**src/rtl/nibble_serial_adder_ctrl_if.sv**
```systemverilog
// Request/response bundle for the nibble-serial adder.
// The master side issues operations and accepts results; the slave side is the adder.
interface nibble_serial_adder_ctrl_if #(
  parameter int NIBBLES = 4
);
  localparam int W = 4 * NIBBLES;

  logic         in_valid;
  logic         in_ready;
  logic [W-1:0] a;
  logic [W-1:0] b;
  logic         sub;
  logic         out_valid;
  logic         out_ready;
  logic [W-1:0] sum;
  logic         cout;
  logic         ovf;

  modport master (
    output in_valid, a, b, sub, out_ready,
    input  in_ready, out_valid, sum, cout, ovf
  );

  modport slave (
    input  in_valid, a, b, sub, out_ready,
    output in_ready, out_valid, sum, cout, ovf
  );
endinterface

```
**src/rtl/nibble_serial_adder_ctrl.sv**
```systemverilog
// W-bit add/subtract computed serially through one shared 4-bit ripple slice,
// one nibble per clock, LSB first, with valid/ready handshakes on both sides.
module nibble_serial_adder_ctrl #(
  parameter int NIBBLES = 4
) (
  input  logic                         clk,
  input  logic                         rst_n,
  nibble_serial_adder_ctrl_if.slave    bus
);
  localparam int W     = 4 * NIBBLES;
  localparam int CNT_W = $clog2(NIBBLES);
  localparam logic [CNT_W-1:0] LAST_CNT = CNT_W'(NIBBLES - 1);

  localparam logic [1:0] IDLE = 2'd0;
  localparam logic [1:0] RUN  = 2'd1;
  localparam logic [1:0] DONE = 2'd2;

  logic [1:0]       state_reg;
  logic [1:0]       state_next;
  logic [W-1:0]     op_a_reg;
  logic [W-1:0]     op_b_reg;
  logic             carry_reg;
  logic             ovf_reg;
  logic [CNT_W-1:0] cnt_reg;

  logic             accept;
  logic             last_nibble;
  logic [3:0]       nib_a [NIBBLES];
  logic [3:0]       nib_b [NIBBLES];
  logic [3:0]       nib_sum_reg [NIBBLES];
  logic [3:0]       slice_x;
  logic [3:0]       slice_y;
  logic [3:0]       slice_s;
  logic [4:0]       slice_c;

  assign accept      = bus.in_valid && (state_reg == IDLE);
  assign last_nibble = (cnt_reg == LAST_CNT);

  assign bus.in_ready  = (state_reg == IDLE);
  assign bus.out_valid = (state_reg == DONE);
  assign bus.cout      = carry_reg;
  assign bus.ovf       = ovf_reg;

  // Split operands into nibbles and reassemble the result from its nibbles.
  for (genvar gi = 0; gi < NIBBLES; gi++) begin : g_nib
    assign nib_a[gi] = op_a_reg[gi*4 +: 4];
    assign nib_b[gi] = op_b_reg[gi*4 +: 4];
    assign bus.sum[gi*4 +: 4] = nib_sum_reg[gi];

    always_ff @(posedge clk or negedge rst_n) begin
      if (!rst_n) begin
        nib_sum_reg[gi] <= 4'd0;
      end else if ((state_reg == RUN) && (cnt_reg == CNT_W'(gi))) begin
        nib_sum_reg[gi] <= slice_s;
      end
    end
  end

  assign slice_x = nib_a[cnt_reg];
  assign slice_y = nib_b[cnt_reg];

  // The single shared 4-bit ripple-carry slice.
  assign slice_c[0] = carry_reg;
  for (genvar gi = 0; gi < 4; gi++) begin : g_slice
    assign slice_s[gi]   = slice_x[gi] ^ slice_y[gi] ^ slice_c[gi];
    assign slice_c[gi+1] = (slice_x[gi] & slice_y[gi]) |
                           (slice_c[gi] & (slice_x[gi] ^ slice_y[gi]));
  end

  always_comb begin
    state_next = state_reg;
    case (state_reg)
      IDLE:    if (accept)        state_next = RUN;
      RUN:     if (last_nibble)   state_next = DONE;
      DONE:    if (bus.out_ready) state_next = IDLE;
      default:                    state_next = IDLE;
    endcase
  end

  always_ff @(posedge clk or negedge rst_n) begin
    if (!rst_n) begin
      state_reg <= IDLE;
    end else begin
      state_reg <= state_next;
    end
  end

  // Subtraction is A + ~B + 1: B is inverted at capture and the carry seeded with 1.
  always_ff @(posedge clk or negedge rst_n) begin
    if (!rst_n) begin
      op_a_reg  <= '0;
      op_b_reg  <= '0;
      carry_reg <= 1'b0;
      ovf_reg   <= 1'b0;
      cnt_reg   <= '0;
    end else begin
      case (state_reg)
        IDLE: begin
          if (accept) begin
            op_a_reg  <= bus.a;
            op_b_reg  <= bus.sub ? ~bus.b : bus.b;
            carry_reg <= bus.sub;
            cnt_reg   <= '0;
          end
        end
        RUN: begin
          carry_reg <= slice_c[4];
          cnt_reg   <= cnt_reg + 1'b1;
          if (last_nibble) begin
            ovf_reg <= (op_a_reg[W-1] == op_b_reg[W-1]) && (slice_s[3] != op_a_reg[W-1]);
          end
        end
        default: begin
        end
      endcase
    end
  end
endmodule

```
**src/flat_wrapper.sv**
```systemverilog
// flat-port wrapper written by rule: the top's interface ports become plain ports
module nibble_serial_adder_ctrl_flat 
#(
  parameter int NIBBLES = 4
)
  (clk, rst_n, bus_in_valid, bus_a, bus_b, bus_sub, bus_out_ready, bus_in_ready, bus_out_valid, bus_sum, bus_cout, bus_ovf);
  nibble_serial_adder_ctrl_if #(.NIBBLES(NIBBLES)) bus_i ();
  input  logic clk;
  input  logic rst_n;
  input wire logic [$bits(bus_i.in_valid)-1:0] bus_in_valid;
  input wire logic [$bits(bus_i.a)-1:0] bus_a;
  input wire logic [$bits(bus_i.b)-1:0] bus_b;
  input wire logic [$bits(bus_i.sub)-1:0] bus_sub;
  input wire logic [$bits(bus_i.out_ready)-1:0] bus_out_ready;
  output wire logic [$bits(bus_i.in_ready)-1:0] bus_in_ready;
  output wire logic [$bits(bus_i.out_valid)-1:0] bus_out_valid;
  output wire logic [$bits(bus_i.sum)-1:0] bus_sum;
  output wire logic [$bits(bus_i.cout)-1:0] bus_cout;
  output wire logic [$bits(bus_i.ovf)-1:0] bus_ovf;
  assign bus_i.in_valid = bus_in_valid;
  assign bus_i.a = bus_a;
  assign bus_i.b = bus_b;
  assign bus_i.sub = bus_sub;
  assign bus_i.out_ready = bus_out_ready;
  assign bus_in_ready = bus_i.in_ready;
  assign bus_out_valid = bus_i.out_valid;
  assign bus_sum = bus_i.sum;
  assign bus_cout = bus_i.cout;
  assign bus_ovf = bus_i.ovf;
  nibble_serial_adder_ctrl #(.NIBBLES(NIBBLES)) u_core (.clk(clk), .rst_n(rst_n), .bus(bus_i));
endmodule
```
**config.mk**
```make
export PLATFORM = ihp-sg13g2
export DESIGN_NAME = nibble_serial_adder_ctrl_flat
export DESIGN_NICKNAME = d
export VERILOG_FILES = /design/src/rtl/nibble_serial_adder_ctrl_if.sv /design/src/rtl/nibble_serial_adder_ctrl.sv /design/src/flat_wrapper.sv
export SDC_FILE = /design/constraint.sdc
export NUM_CORES = 1
export LEC_CHECK = 0
export BUFFER_PORTS_ARGS = -buffer_cell sg13g2_buf_4
export CAP_MARGIN = 20
export CORE_MARGIN = 22
export CORE_UTILIZATION = 30
export CTS_BUF_LIST = sg13g2_buf_8
export CTS_CLUSTER_DIAMETER = 60
export DETAILED_ROUTE_END_ITERATION = 8
export PLACE_DENSITY = 0.6
export SKIP_CTS_REPAIR_TIMING = 1
export SLEW_MARGIN = 30
export SYNTH_ARGS = -nofsm -noshare
export SYNTH_HDL_FRONTEND = slang
export SYNTH_SLANG_ARGS = --single-unit
```
**constraint.sdc**
```tcl
create_clock -name clk -period 3.4 [get_ports clk]
set_input_delay 0.68 -clock clk [delete_from_list [all_inputs] [get_ports clk]]
set_output_delay 0.68 -clock clk [all_outputs]
set_load 0.01 [all_outputs]
```
; Word level (Yosys, flattened, before mapping)
; Cells that the tools add are included.
[totals]
reg_bits = 54
in_bits = 37
output_inout_bits = 20
[op_classes]
addsub = 1
n_lt_le_gt_ge = 1
n_eq_ne = 10
muxes = 15
bitwise_logic = 22
reduce_logical = 13
[ops]
columns = op, count
row1 = binary-select mux 4 bit (select 2 bit), 2
row2 = 2-to-1 mux 16 bit, 1
row3 = 2-to-1 mux 4 bit, 4
row4 = NOT 16 bit, 1
row5 = AND 1 bit, 8
row6 = 2-to-1 mux 2 bit, 4
row7 = XOR 1 bit, 8
row8 = == test 2 bit (second input constant), 3
row9 = logical AND 1 bit, 6
row10 = case mux 2 bit (3 select lines), 1
row11 = AND reduction 2 bit, 3
row12 = == test 2 x 1 -> 1 bit (second input constant), 2
row13 = logical NOT 2 bit, 2
row14 = inequality test 2 x 1 -> 1 bit (second input constant), 2
row15 = bitwise OR 1 bit, 4
row16 = case mux 2 bit (2 select lines), 1
row17 = greater-or-equal comparator 3 bit (second input constant), 1
row18 = NOT 2 -> 3 bit, 1
row19 = AND reduction 3 bit, 1
row20 = adder 2 x 1 -> 2 bit (second input constant), 1
row21 = inequality test 2 bit (second input constant), 1
row22 = case mux 1 bit (2 select lines), 1
row23 = nonzero test 2 bit, 1
row24 = == test 1 bit, 1
row25 = 2 further kinds, 2

; Depth between registers and ports, before layout
; Gate-level depths: netlist of the first run.
[depth]
word_depth = 14
mapped_depth = 8

; Least setup slack after synthesis of the first run
; Ideal clock, no wire load.
[synth_timing]
kind = in2reg
start = input bus_sub
end = register u_core.op_b_reg[0]
setup_ps = 126
arrival_time_ps = 1297
t_required_ps = 3274
slack_ps = 1977
cell_stages = 4
n_path_buf = 2
path_cell_list = buf_1 -> buf_1 -> xnor2_1 -> o21ai_1
[synth_between]
elab_chain_len = 1
[synth_lines]
columns = item, line
row1 = start: declaration, flat_wrapper.sv:13  ; input wire logic [$bits(bus_i.sub)-1:0] bus_sub;
row2 = 2-to-1 mux 16 bit, nibble_serial_adder_ctrl.sv:101  ; op_b_reg <= bus.sub ? ~bus.b : bus.b;
row3 = end signal: assignment, nibble_serial_adder_ctrl.sv:101
row4 = end: declaration, nibble_serial_adder_ctrl.sv:21  ; logic [W-1:0] op_b_reg;
; No other way between the ends.
; A chain may end at the register's enable or synchronous reset.

; Final worst setup path of the first run
[layout_timing]
start = register u_core.cnt_reg[1]
end = register u_core.nib_sum_reg (netlist bit u_core.bus.sum[3])
[layout_between]
elab_chain_len = 12
elab_cells_between_ends = 23
classes_between = mux (6) / bitwise (15) / reduce/logical (2)
[layout_lines]
columns = item, line
row1 = start: declaration, nibble_serial_adder_ctrl.sv:24  ; logic [CNT_W-1:0] cnt_reg;
row2 = start signal: assignment, nibble_serial_adder_ctrl.sv:108  ; cnt_reg <= cnt_reg + 1'b1;
row3 = NOT 2 -> 3 bit (implied by the code), "nibble_serial_adder_ctrl.sv:59, nibble_serial_adder_ctrl.sv:60"
row4 = binary-select mux 4 bit (select 2 bit) (on tied branches), "nibble_serial_adder_ctrl.sv:59, nibble_serial_adder_ctrl.sv:60"
row5 = 2-to-1 mux 4 bit (on tied branches) (2 in series), "nibble_serial_adder_ctrl.sv:59, nibble_serial_adder_ctrl.sv:60"
row6 = XOR 1 bit, nibble_serial_adder_ctrl.sv:67  ; (slice_c[gi] & (slice_x[gi] ^ slice_y[gi]));
row7 = AND 1 bit, nibble_serial_adder_ctrl.sv:67
row8 = bitwise OR 1 bit, nibble_serial_adder_ctrl.sv:66  ; assign slice_c[gi+1] = (slice_x[gi] & slice_y[gi]) |
row9 = AND 1 bit, nibble_serial_adder_ctrl.sv:67
row10 = bitwise OR 1 bit, nibble_serial_adder_ctrl.sv:66
row11 = AND 1 bit, nibble_serial_adder_ctrl.sv:67
row12 = bitwise OR 1 bit, nibble_serial_adder_ctrl.sv:66
row13 = XOR 1 bit, nibble_serial_adder_ctrl.sv:65  ; assign slice_s[gi] = slice_x[gi] ^ slice_y[gi] ^ slice_c[gi];
row14 = end signal: indexed assignment, nibble_serial_adder_ctrl.sv:54  ; nib_sum_reg[gi] <= slice_s;
row15 = end: declaration, nibble_serial_adder_ctrl.sv:30  ; logic [3:0] nib_sum_reg [NIBBLES];
; Several ways; a longest one is shown, not always the timed one. The select of a mux whose other input is x is not followed.

==> flow_summary.json, run 1 <==
{
  "critical_path.cell_chain": "buf_1 > buf_1 > mux4_1 > a22oi_1 > nand2_1 > o21ai_1 > nor2_2 > mux2_1",
  "critPathRequiredTime_ps": 3460,
  "place_inst": 277,
  "drt_iter0_drc": 62,
  "end_kind": "flop",
  "path_class": "flop to flop",
  "rsz0062_at_grt": "no",
  "gp_congestion": 0.5055,
  "root_buffer": "buf_8",
  "cpMaxStageDelayCell": "mux4_1",
  "wl_per_cell_um": 29.50,
  "pwr-share-comb": 0.380,
  "syn_avg_cell_area_um2": 22.62,
  "clock_sinks": 54,
  "power_frac_seq": 0.499,
  "overflow": 0,
  "cp-start-kind": "flop",
  "taps": 0,
  "multi_input_area_um2": 1932,
  "die_width_um": 170.7,
  "r2r-start": "u_core.cnt_reg[1]$_DFFE_PN0P_",
  "fillers": 994,
  "setup_viol": 0,
  "grt_max_degree": 9,
  "grt_antenna_before_repair": 0,
  "hold_path_depth": 2,
  "drv_fanout": 0,
  "worstMarginPinSlew_ps": 446.1,
  "vias_per_cell": 5.969,
  "period_share": 0.5357,
  "path_common_cell": "buf_1",
  "reg2reg_to": "u_core.bus.sum[3]$_DFFE_PN0P_",
  "drc": 0,
  "first_pass_iters": 4,
  "syn_inst": 213,
  "power.internal_w": 0.002079,
  "reg2reg_depth": 8,
  "min_path_type": "flop to flop",
  "clk_latency_ps": 180,
  "dieArea_um2": 29140,
  "num_vias": 1719,
  "grtUsagemetal2": 0.09554,
  "max_cap_viol_count": 0,
  "cp.buffers_inverters": 2,
  "htreeDepth": 3,
  "min_to": "u_core.op_b_reg[0]$_DFFE_PN0P_",
  "numCtsBuffers": 9,
  "nNetsFinal": 325,
  "max_slew_margin": 0.8221,
  "reg2reg_slack_ps": 1580,
  "final_cells": 288,
  "ir_drop_mv": 14.23,
  "min_period_ps": 1821,
  "synth_area_um2": 4817,
  "ys_warn_count": 1,
  "layout_commonest_cell": "buf_4",
  "max_freq_ghz": 0.5491,
  "track_usage": 0.04181,
  "synth_seq_cells": 54,
  "place_hpwl_um": 6884,
  "p_sw_frac": 0.2714,
  "synth_seq_area_share": 0.5492,
  "crit_fanout": 8,
  "drv_slew": 0,
  "leakage_nw": 659.6,
  "yosysTopAreaCell": "dfrbpq_1",
  "grt_pass1_vias": 1943,
  "power.density_nw_per_um2": 493.9,
  "top_usage_layer": "Metal2",
  "start_util": 0.3059,
  "max_stage_delay_ps": 370,
  "antenna_cells": 0,
  "clkTransAtPathRegs_ps": 30,
  "syn_nets": 250,
  "cts_tree": "built",
  "status": "complete, no violations",
  "hold_viol": 0,
  "metal4_usage": 0,
  "hp-start": "u_core.op_b_reg[0]$_DFFE_PN0P_",
  "cp_top_family": "multiplexers",
  "post_synth_num_cell_types": 26,
  "layout-drive-gt1-share": 0.2326,
  "synth_top_area_frac": 0.5492,
  "coreArea_um2": 15750,
  "fin_worst_skew_ps": 2.408,
  "wirelength_um": 8496,
  "ios": 57,
  "metal3_usage": 0.07396,
  "synth.area.top_cells": "dfrbpq_1 (55%), mux2_1 (12%), xnor2_1 (6.9%), mux4_1 (6.3%), o21ai_1 (4.1%)",
  "io_buffers": 56,
  "final_cell_mix": "buf_4 (56), dfrbpq_1 (54), mux2_1 (32)",
  "ant_nets": 0,
  "grt_pass1_wl_um": 13090,
  "row_count": 33,
  "syn2layout_area_growth_pct": 20.00,
  "seq_area_um2": 2645,
  "arrival_ps": 1880,
  "setup-tns-final_ps": 0,
  "p_sw_w": 0.0007749,
  "clockBufferDepth": 2,
  "clockPowerShare": 0.121,
  "die_y_um": 170.7
}
[cells by family after synthesis]
group	Yosys count	synth area share
flip-flops	54	0.5492
AND/OR/NAND/NOR	48	0.08211
multiplexers	40	0.1838
AO/OA/AOI/OAI	32	0.06590
XOR/XNOR	23	0.06930
buffers and inverters	16	0.04972
[worst register-to-register path: stages (launching register included)]
cell	delay [ps]
dfrbpq_1	190
buf_1	190
buf_1	290
mux4_1	370
a22oi_1	160
nand2_1	90
o21ai_1	190
nor2_2	110
mux2_1	130
[worst max-delay path by stage]
stage | from | end | slack [ps] | cells after the start
after floorplan | bus_sub | u_core.op_b_reg[0]$_DFFE_PN0P_ | 1980 | 4
final | u_core.cnt_reg[1]$_DFFE_PN0P_ | u_core.bus.sum[3]$_DFFE_PN0P_ | 1580 | 8
after CTS | u_core.cnt_reg[1]$_DFFE_PN0P_ | u_core.bus.sum[3]$_DFFE_PN0P_ | 1580 | 8
after global routing | u_core.cnt_reg[1]$_DFFE_PN0P_ | u_core.bus.sum[7]$_DFFE_PN0P_ | 1440 | 8
after global placement | bus_in_valid | u_core.op_a_reg[8]$_DFFE_PN0P_ | 1540 | 6
after detailed placement | bus_in_valid | u_core.op_a_reg[1]$_DFFE_PN0P_ | 1530 | 6
[layout make-up]
type | count | share of cell area
clock buffer | 9 | 0.03672
clock inverter | 2 | 0.001883
inverter | 4 | 0.003766
multi-input combinational | 143 | 0.3343
sequential | 54 | 0.4576
timing repair buffer | 76 | 0.1657
[layer usage]
metal | share of wire | routed length, µm
Metal2 | 0.49 | 4183
Metal3 | 0.50 | 4227
Metal4 | 0.0099 | 84
Metal5 | 0 | 0
[stage by stage]
| stage | hold WS (ps) | worst slack [ps] | power (W) | instance area, µm² | utilization |
|---|---|---|---|---|---|
| 2_1_floorplan | 262.0 | 1977 | 0.002240 | 4817 | - |
| 3_3_place_gp | 273.4 | 1545 | 0.002519 | 5558 | 0.3529 |
| 3_5_place_dp | 278.8 | 1525 | 0.002541 | 5558 | 0.3529 |
| 4_1_cts | 287.6 | 1579 | 0.002893 | 5781 | 0.3671 |
| 5_1_grt | 297.8 | 1444 | 0.003032 | 5781 | 0.3671 |
| 6_report | 283.7 | 1579 | 0.002855 | 5781 | 0.3671 |
[synthesized netlist by cell type, drive strengths merged]
master and count:
o21ai 22, or4 1, nand2 23, a22oi 2
nor2b 1, nor2 9, nor3 2, a21o 2
or3 1, xnor2 23, buf 12, mux4 8
or2 1, a221oi 2, nand2b 4, mux2 32
inv 4, a21oi 4, and2 3, dfrbpq 54
nand3 2, and4 1
[power groups by stage]
stage                     Sequential [W]  Clock [W]  Combinational, W
after CTS                        0.00143   0.000353           0.00111
after floorplan                  0.00142          0          0.000824
final                            0.00143   0.000345           0.00108
after global routing             0.00146   0.000373           0.00120
after detailed placement         0.00144          0           0.00110
after global placement           0.00144          0           0.00108
(Power assumes the default switching activity.)
==> run 2: changes to the inputs <==
--- a/config.mk
+++ b/config.mk
@@ -12,7 +12,7 @@
 export CTS_BUF_LIST = sg13g2_buf_8
 export CTS_CLUSTER_DIAMETER = 60
 export DETAILED_ROUTE_END_ITERATION = 8
-export PLACE_DENSITY = 0.6
+export PLACE_DENSITY = 0.62
 export SKIP_CTS_REPAIR_TIMING = 1
 export SLEW_MARGIN = 30
 export SYNTH_ARGS = -nofsm -noshare
==> constraint.sdc (replaced) <==
create_clock -name clk -period 1.6 [get_ports clk]
set_input_delay 0.32 -clock clk [delete_from_list [all_inputs] [get_ports clk]]
set_output_delay 0.32 -clock clk [all_outputs]
set_load 0.01 [all_outputs]
==> flow_summary.json, run 2 (synthesis gave the netlist of run 1 again) <==
{
  "status": "complete, no violations",
  "p_sw_w": 0.001659,
  "hold_viol": 0,
  "leakage_nw": 660.8,
  "ir_drop_mv": 30.10,
  "clockPowerShare": 0.120,
  "reg2reg_depth": 7,
  "cp.buffers_inverters": 1,
  "antenna_cells": 0,
  "setup_viol": 0,
  "metal3_length_um": 4048,
  "gp_congestion": 0.5003,
  "die_width_um": 170.7,
  "drv_fanout": 0,
  "reg2reg_slack_ps": 150,
  "hold_path_depth": 2,
  "critPathRequiredTime_ps": 1660,
  "syn2layout_area_growth_pct": 21.32,
  "grt_antenna_before_repair": 0,
  "num_vias": 1729,
  "min_path_type": "flop to flop",
  "setup-tns-final_ps": 0,
  "cp_top_family": "multiplexers",
  "place_inst": 281,
  "layout_commonest_cell": "buf_4",
  "final_cell_mix": "buf_4 (58), dfrbpq_1 (54), mux2_1 (32)",
  "p_sw_frac": 0.2716,
  "start_util": 0.3059,
  "clockBufferDepth": 2,
  "overflow": 0,
  "nNetsFinal": 329,
  "wirelength_um": 8730,
  "grt_pass1_vias": 1916,
  "wl_per_cell_um": 29.90,
  "clock_sinks": 54,
  "ant_nets": 0,
  "max_slew_margin": 0.8859,
  "clkTransAtPathRegs_ps": 30,
  "io_buffers": 56,
  "layout-drive-gt1-share": 0.2466,
  "arrival_ps": 1510,
  "coreArea_um2": 15750,
  "fillers": 976,
  "power.internal_w": 0.004449,
  "place_hpwl_um": 7177,
  "max_freq_ghz": 0.6889,
  "ios": 57,
  "vias_per_cell": 5.921,
  "drv_slew": 0,
  "reg2reg_to": "u_core.bus.sum[7]$_DFFE_PN0P_",
  "end_kind": "flop",
  "rsz0062_at_grt": "no",
  "period_share": 0.9072,
  "power.density_nw_per_um2": 1045,
  "die_y_um": 170.7,
  "dieArea_um2": 29140,
  "taps": 0,
  "worstMarginPinSlew_ps": 286.0,
  "row_count": 33,
  "htreeDepth": 3,
  "cp-start-kind": "flop",
  "max_stage_delay_ps": 280,
  "cts_tree": "built",
  "first_pass_iters": 4,
  "cpMaxStageDelayCell": "dfrbpq_1",
  "r2r-start": "u_core.cnt_reg[0]$_DFFE_PN0P_",
  "root_buffer": "buf_8",
  "clk_latency_ps": 180,
  "drc": 0,
  "final_cells": 292,
  "grt_pass1_wl_um": 13110,
  "power_frac_seq": 0.501,
  "fin_worst_skew_ps": 3.282,
  "critical_path.cell_chain": "buf_2 > mux4_1 > xnor2_1 > nand2_1 > o21ai_1 > nor2_2 > mux2_1",
  "track_usage": 0.04181,
  "grt_max_degree": 9,
  "path_class": "flop to flop",
  "crit_fanout": 6,
  "numCtsBuffers": 9,
  "min_period_ps": 1452,
  "max_cap_viol_count": 0,
  "pwr-share-comb": 0.379,
  "hp-start": "u_core.op_b_reg[1]$_DFFE_PN0P_",
  "dr_wl_metal4_um": 36,
  "min_to": "u_core.op_b_reg[1]$_DFFE_PN0P_",
  "wl_metal2_um": 4646,
  "drt_iter0_drc": 61
}
-- run 2: changes by cell type in the layout (fill, tap and decap cells not counted) --
| cell | change |
|---|---|
| buf_1 | -1 |
| buf_4 | +2 |
| buf_2 | +2 |
| buf_8 | +1 |
-- run 2: per-stage QoR --
| stage | cell area, µm² | worst slack, ps | power [W] | utilization | hold WS (ps) |
|---|---|---|---|---|---|
| after floorplan | 4817 | 323.4 | 0.004760 | - | 262.0 |
| after global placement | 5619 | 162.9 | 0.005386 | 0.3568 | 277.1 |
| after detailed placement | 5619 | 106.1 | 0.005432 | 0.3568 | 280.1 |
| after CTS | 5842 | 96.83 | 0.006169 | 0.3710 | 288.4 |
| after global routing | 5844 | 42.05 | 0.006452 | 0.3711 | 310.2 |
| final | 5844 | 148.5 | 0.006109 | 0.3711 | 289.6 |
-- run 2: worst max path at each step --
stage	from	end	cells after the start
after floorplan	u_core.cnt_reg[1]$_DFFE_PN0P_	u_core.bus.ovf$_DFFE_PN0P_	8
after global placement	u_core.cnt_reg[0]$_DFFE_PN0P_	u_core.bus.sum[15]$_DFFE_PN0P_	7
after detailed placement	u_core.cnt_reg[0]$_DFFE_PN0P_	u_core.bus.sum[7]$_DFFE_PN0P_	7
after CTS	u_core.cnt_reg[0]$_DFFE_PN0P_	u_core.bus.sum[7]$_DFFE_PN0P_	7
after global routing	u_core.cnt_reg[0]$_DFFE_PN0P_	u_core.bus.sum[15]$_DFFE_PN0P_	7
final	u_core.cnt_reg[0]$_DFFE_PN0P_	u_core.bus.sum[7]$_DFFE_PN0P_	7
-- run 2: area by class of cell --
type                            instances  area [µm²]  area share
Clock inverter                          2       10.89    0.001863
Clock buffer                            9       212.3     0.03632
Sequential cell                        54        2645      0.4527
Multi-Input combinational cell        143        1932      0.3306
Timing Repair Buffer                   80        1022      0.1748
Inverter                                4       21.77    0.003726
-- run 2: power by group through the flow --
stage | Sequential [W] | Clock (W) | Combinational [W]
2_1_floorplan | 0.00301 | 0 | 0.00175
3_3_place_gp | 0.00309 | 0 | 0.00230
3_5_place_dp | 0.00309 | 0 | 0.00234
4_1_cts | 0.00308 | 0.000746 | 0.00235
5_1_grt | 0.00312 | 0.000793 | 0.00254
6_report | 0.00306 | 0.000730 | 0.00232
-- run 2: tightest hold or removal path, cell delays in order, from the launching register on --
cell      delay (ps)
dfrbpq_1         170
nand2_1           40
o21ai_1           40
-- run 2: metal layers --
metal   global-route usage  share of wire  vias to the layer above
Metal1                   -              -                      950
Metal2              0.1010           0.53                      773
Metal3             0.06974           0.46                        6
Metal4                   0         0.0041                        0
Metal5                   0              0                        -
==> run 3: changes to the inputs <==
--- a/config.mk
+++ b/config.mk
@@ -11,6 +11,7 @@
 export CORE_UTILIZATION = 30
 export CTS_BUF_LIST = sg13g2_buf_8
 export CTS_CLUSTER_DIAMETER = 60
+export CTS_CLUSTER_SIZE = 7
 export DETAILED_ROUTE_END_ITERATION = 8
 export PLACE_DENSITY = 0.62
 export SKIP_CTS_REPAIR_TIMING = 1
==> constraint.sdc (replaced) <==
create_clock -name clk -period 1.6 [get_ports clk]
set_input_delay 0.16 -clock clk [delete_from_list [all_inputs] [get_ports clk]]
set_output_delay 0.16 -clock clk [all_outputs]
set_load 0.01 [all_outputs]
==> flow_summary.json, run 3 (synthesis gave the netlist of run 1 again) <==
{
  "status": "complete, no violations",
  "critPathRequiredTime_ps": 1660,
  "die_y_um": 170.7,
  "root_buffer": "buf_8",
  "fillers": 976,
  "worstMarginPinSlew_ps": 308.2,
  "drv_fanout": 0,
  "max_cap_viol_count": 0,
  "die_width_um": 170.7,
  "ir_drop_mv": 22.67,
  "antenna_cells": 0,
  "clockBufferDepth": 2,
  "hold_path_depth": 2,
  "cp-endpoint": "u_core.bus.sum[15]$_DFFE_PN0P_",
  "num_vias": 1726,
  "htreeDepth": 3,
  "layout_commonest_cell": "buf_4",
  "min_path_type": "input pin to flop",
  "clock_sinks": 54,
  "final_util": 0.3697,
  "wl_metal2_um": 4425,
  "setup_viol": 0,
  "wl_per_cell_um": 29.63,
  "max_slew_margin": 0.8771,
  "ant_nets": 0,
  "layout-drive-gt1-share": 0.2405,
  "fin_worst_skew_ps": 3.578,
  "grt_antenna_before_repair": 0,
  "track_usage": 0.04188,
  "coreArea_um2": 15750,
  "reg2reg_slack_ps": 110,
  "top_layer": "Metal4",
  "clockPowerShare": 0.121,
  "power.density_nw_per_um2": 1045,
  "gp_congestion": 0.4993,
  "pwr-share-comb": 0.377,
  "first_pass_iters": 4,
  "min_period_ps": 1491,
  "dieArea_um2": 29140,
  "vias_per_cell": 5.931,
  "drt_iter0_drc": 72,
  "power_frac_seq": 0.502,
  "clk_latency_ps": 180,
  "io_buffers": 56,
  "grt_pass1_vias": 1930,
  "hold_viol": 0,
  "final_cell_mix": "buf_4 (56), dfrbpq_1 (54), mux2_1 (32)",
  "p_sw_w": 0.001640,
  "row_count": 33,
  "reg2reg_depth": 7,
  "ios": 57,
  "cp-start-kind": "flop",
  "hp-start": "bus_a[13]",
  "arrival_ps": 1550,
  "drv_slew": 0,
  "p_sw_frac": 0.2696,
  "syn2layout_area_growth_pct": 20.87,
  "overflow": 0,
  "critPathLaunch": "u_core.cnt_reg[0]$_DFFE_PN0P_",
  "end_kind": "flop",
  "grt_max_degree": 9,
  "drc": 0,
  "grt_pass1_wl_um": 13040,
  "power.internal_w": 0.004441,
  "wirelength_um": 8621,
  "dr_wl_metal4_um": 124,
  "r2r-start": "u_core.cnt_reg[0]$_DFFE_PN0P_",
  "crit_fanout": 6,
  "cts_tree": "built",
  "leakage_nw": 660.7,
  "start_util": 0.3059,
  "period_share": 0.9320,
  "numCtsBuffers": 9,
  "taps": 0,
  "place_hpwl_um": 7033,
  "setup-tns-final_ps": 0,
  "clkTransAtPathRegs_ps": 30,
  "nNetsFinal": 328,
  "reg2reg_to": "u_core.bus.sum[15]$_DFFE_PN0P_",
  "path_class": "flop to flop",
  "max_freq_ghz": 0.6706,
  "rsz0062_at_grt": "no",
  "metal3_length_um": 4071
}
==> run 3: cell count changes in the layout (fill, tap and decap cells not counted) <==
cell,delta
buf_1,+1
buf_4,-2
==> run 3: cell type report <==
class / count / area [µm²] / area share
clock inverters: 2 / 10.89 / 0.001870
multi-input cells: 143 / 1932 / 0.3319
inverters: 4 / 21.77 / 0.003739
flip-flops and latches: 54 / 2645 / 0.4543
repair buffers: 79 / 999.7 / 0.1717
clock buffers: 9 / 212.3 / 0.03646
==> run 3: stage by stage <==
stage	std cells	area, µm²	setup WS (ps)	hold WS [ps]	power [W]
2_1_floorplan	213	4817	323.4	257.0	0.004760
3_3_place_gp	280	5599	163.8	277.1	0.005374
3_5_place_dp	280	5599	126.9	282.1	0.005410
4_1_cts	291	5822	115.3	159.1	0.006155
5_1_grt	291	5822	6.102	153.8	0.006441
6_report	291	5822	108.8	171.4	0.006082
==> run 3: per-layer routing <==
metal   up-vias  global-route usage
Metal4        0                   0
Metal1      950                   -
Metal3       17             0.07010
Metal2      759              0.1009
Metal5        -                   0
==> run 3: power groups by stage <==
stage                     combinational [W]  clock (W)  sequential (W)
after floorplan                     0.00175          0         0.00301
after global placement              0.00229          0         0.00309
after detailed placement            0.00232          0         0.00309
after CTS                           0.00233   0.000754         0.00307
after global routing                0.00253   0.000797         0.00312
final                               0.00230   0.000733         0.00305
==> run 3: worst max-delay path: stages, from the launching register on <==
cell	delay (ps)
dfrbpq_1	280
buf_1	200
mux4_1	290
xnor2_1	130
nand2_1	80
o21ai_1	170
nor2_2	100
mux2_1	120
==> run 3: worst min-delay path by stage <==
stage	endpoint	slack, ps
global route	u_core.op_a_reg[8]$_DFFE_PN0P_	150
global placement	u_core.op_b_reg[5]$_DFFE_PN0P_	280
finish	u_core.op_a_reg[13]$_DFFE_PN0P_	170
detailed placement	u_core.op_b_reg[1]$_DFFE_PN0P_	280
CTS	u_core.op_a_reg[8]$_DFFE_PN0P_	160
floorplan	u_core.bus.cout$_DFFE_PN0P_	260
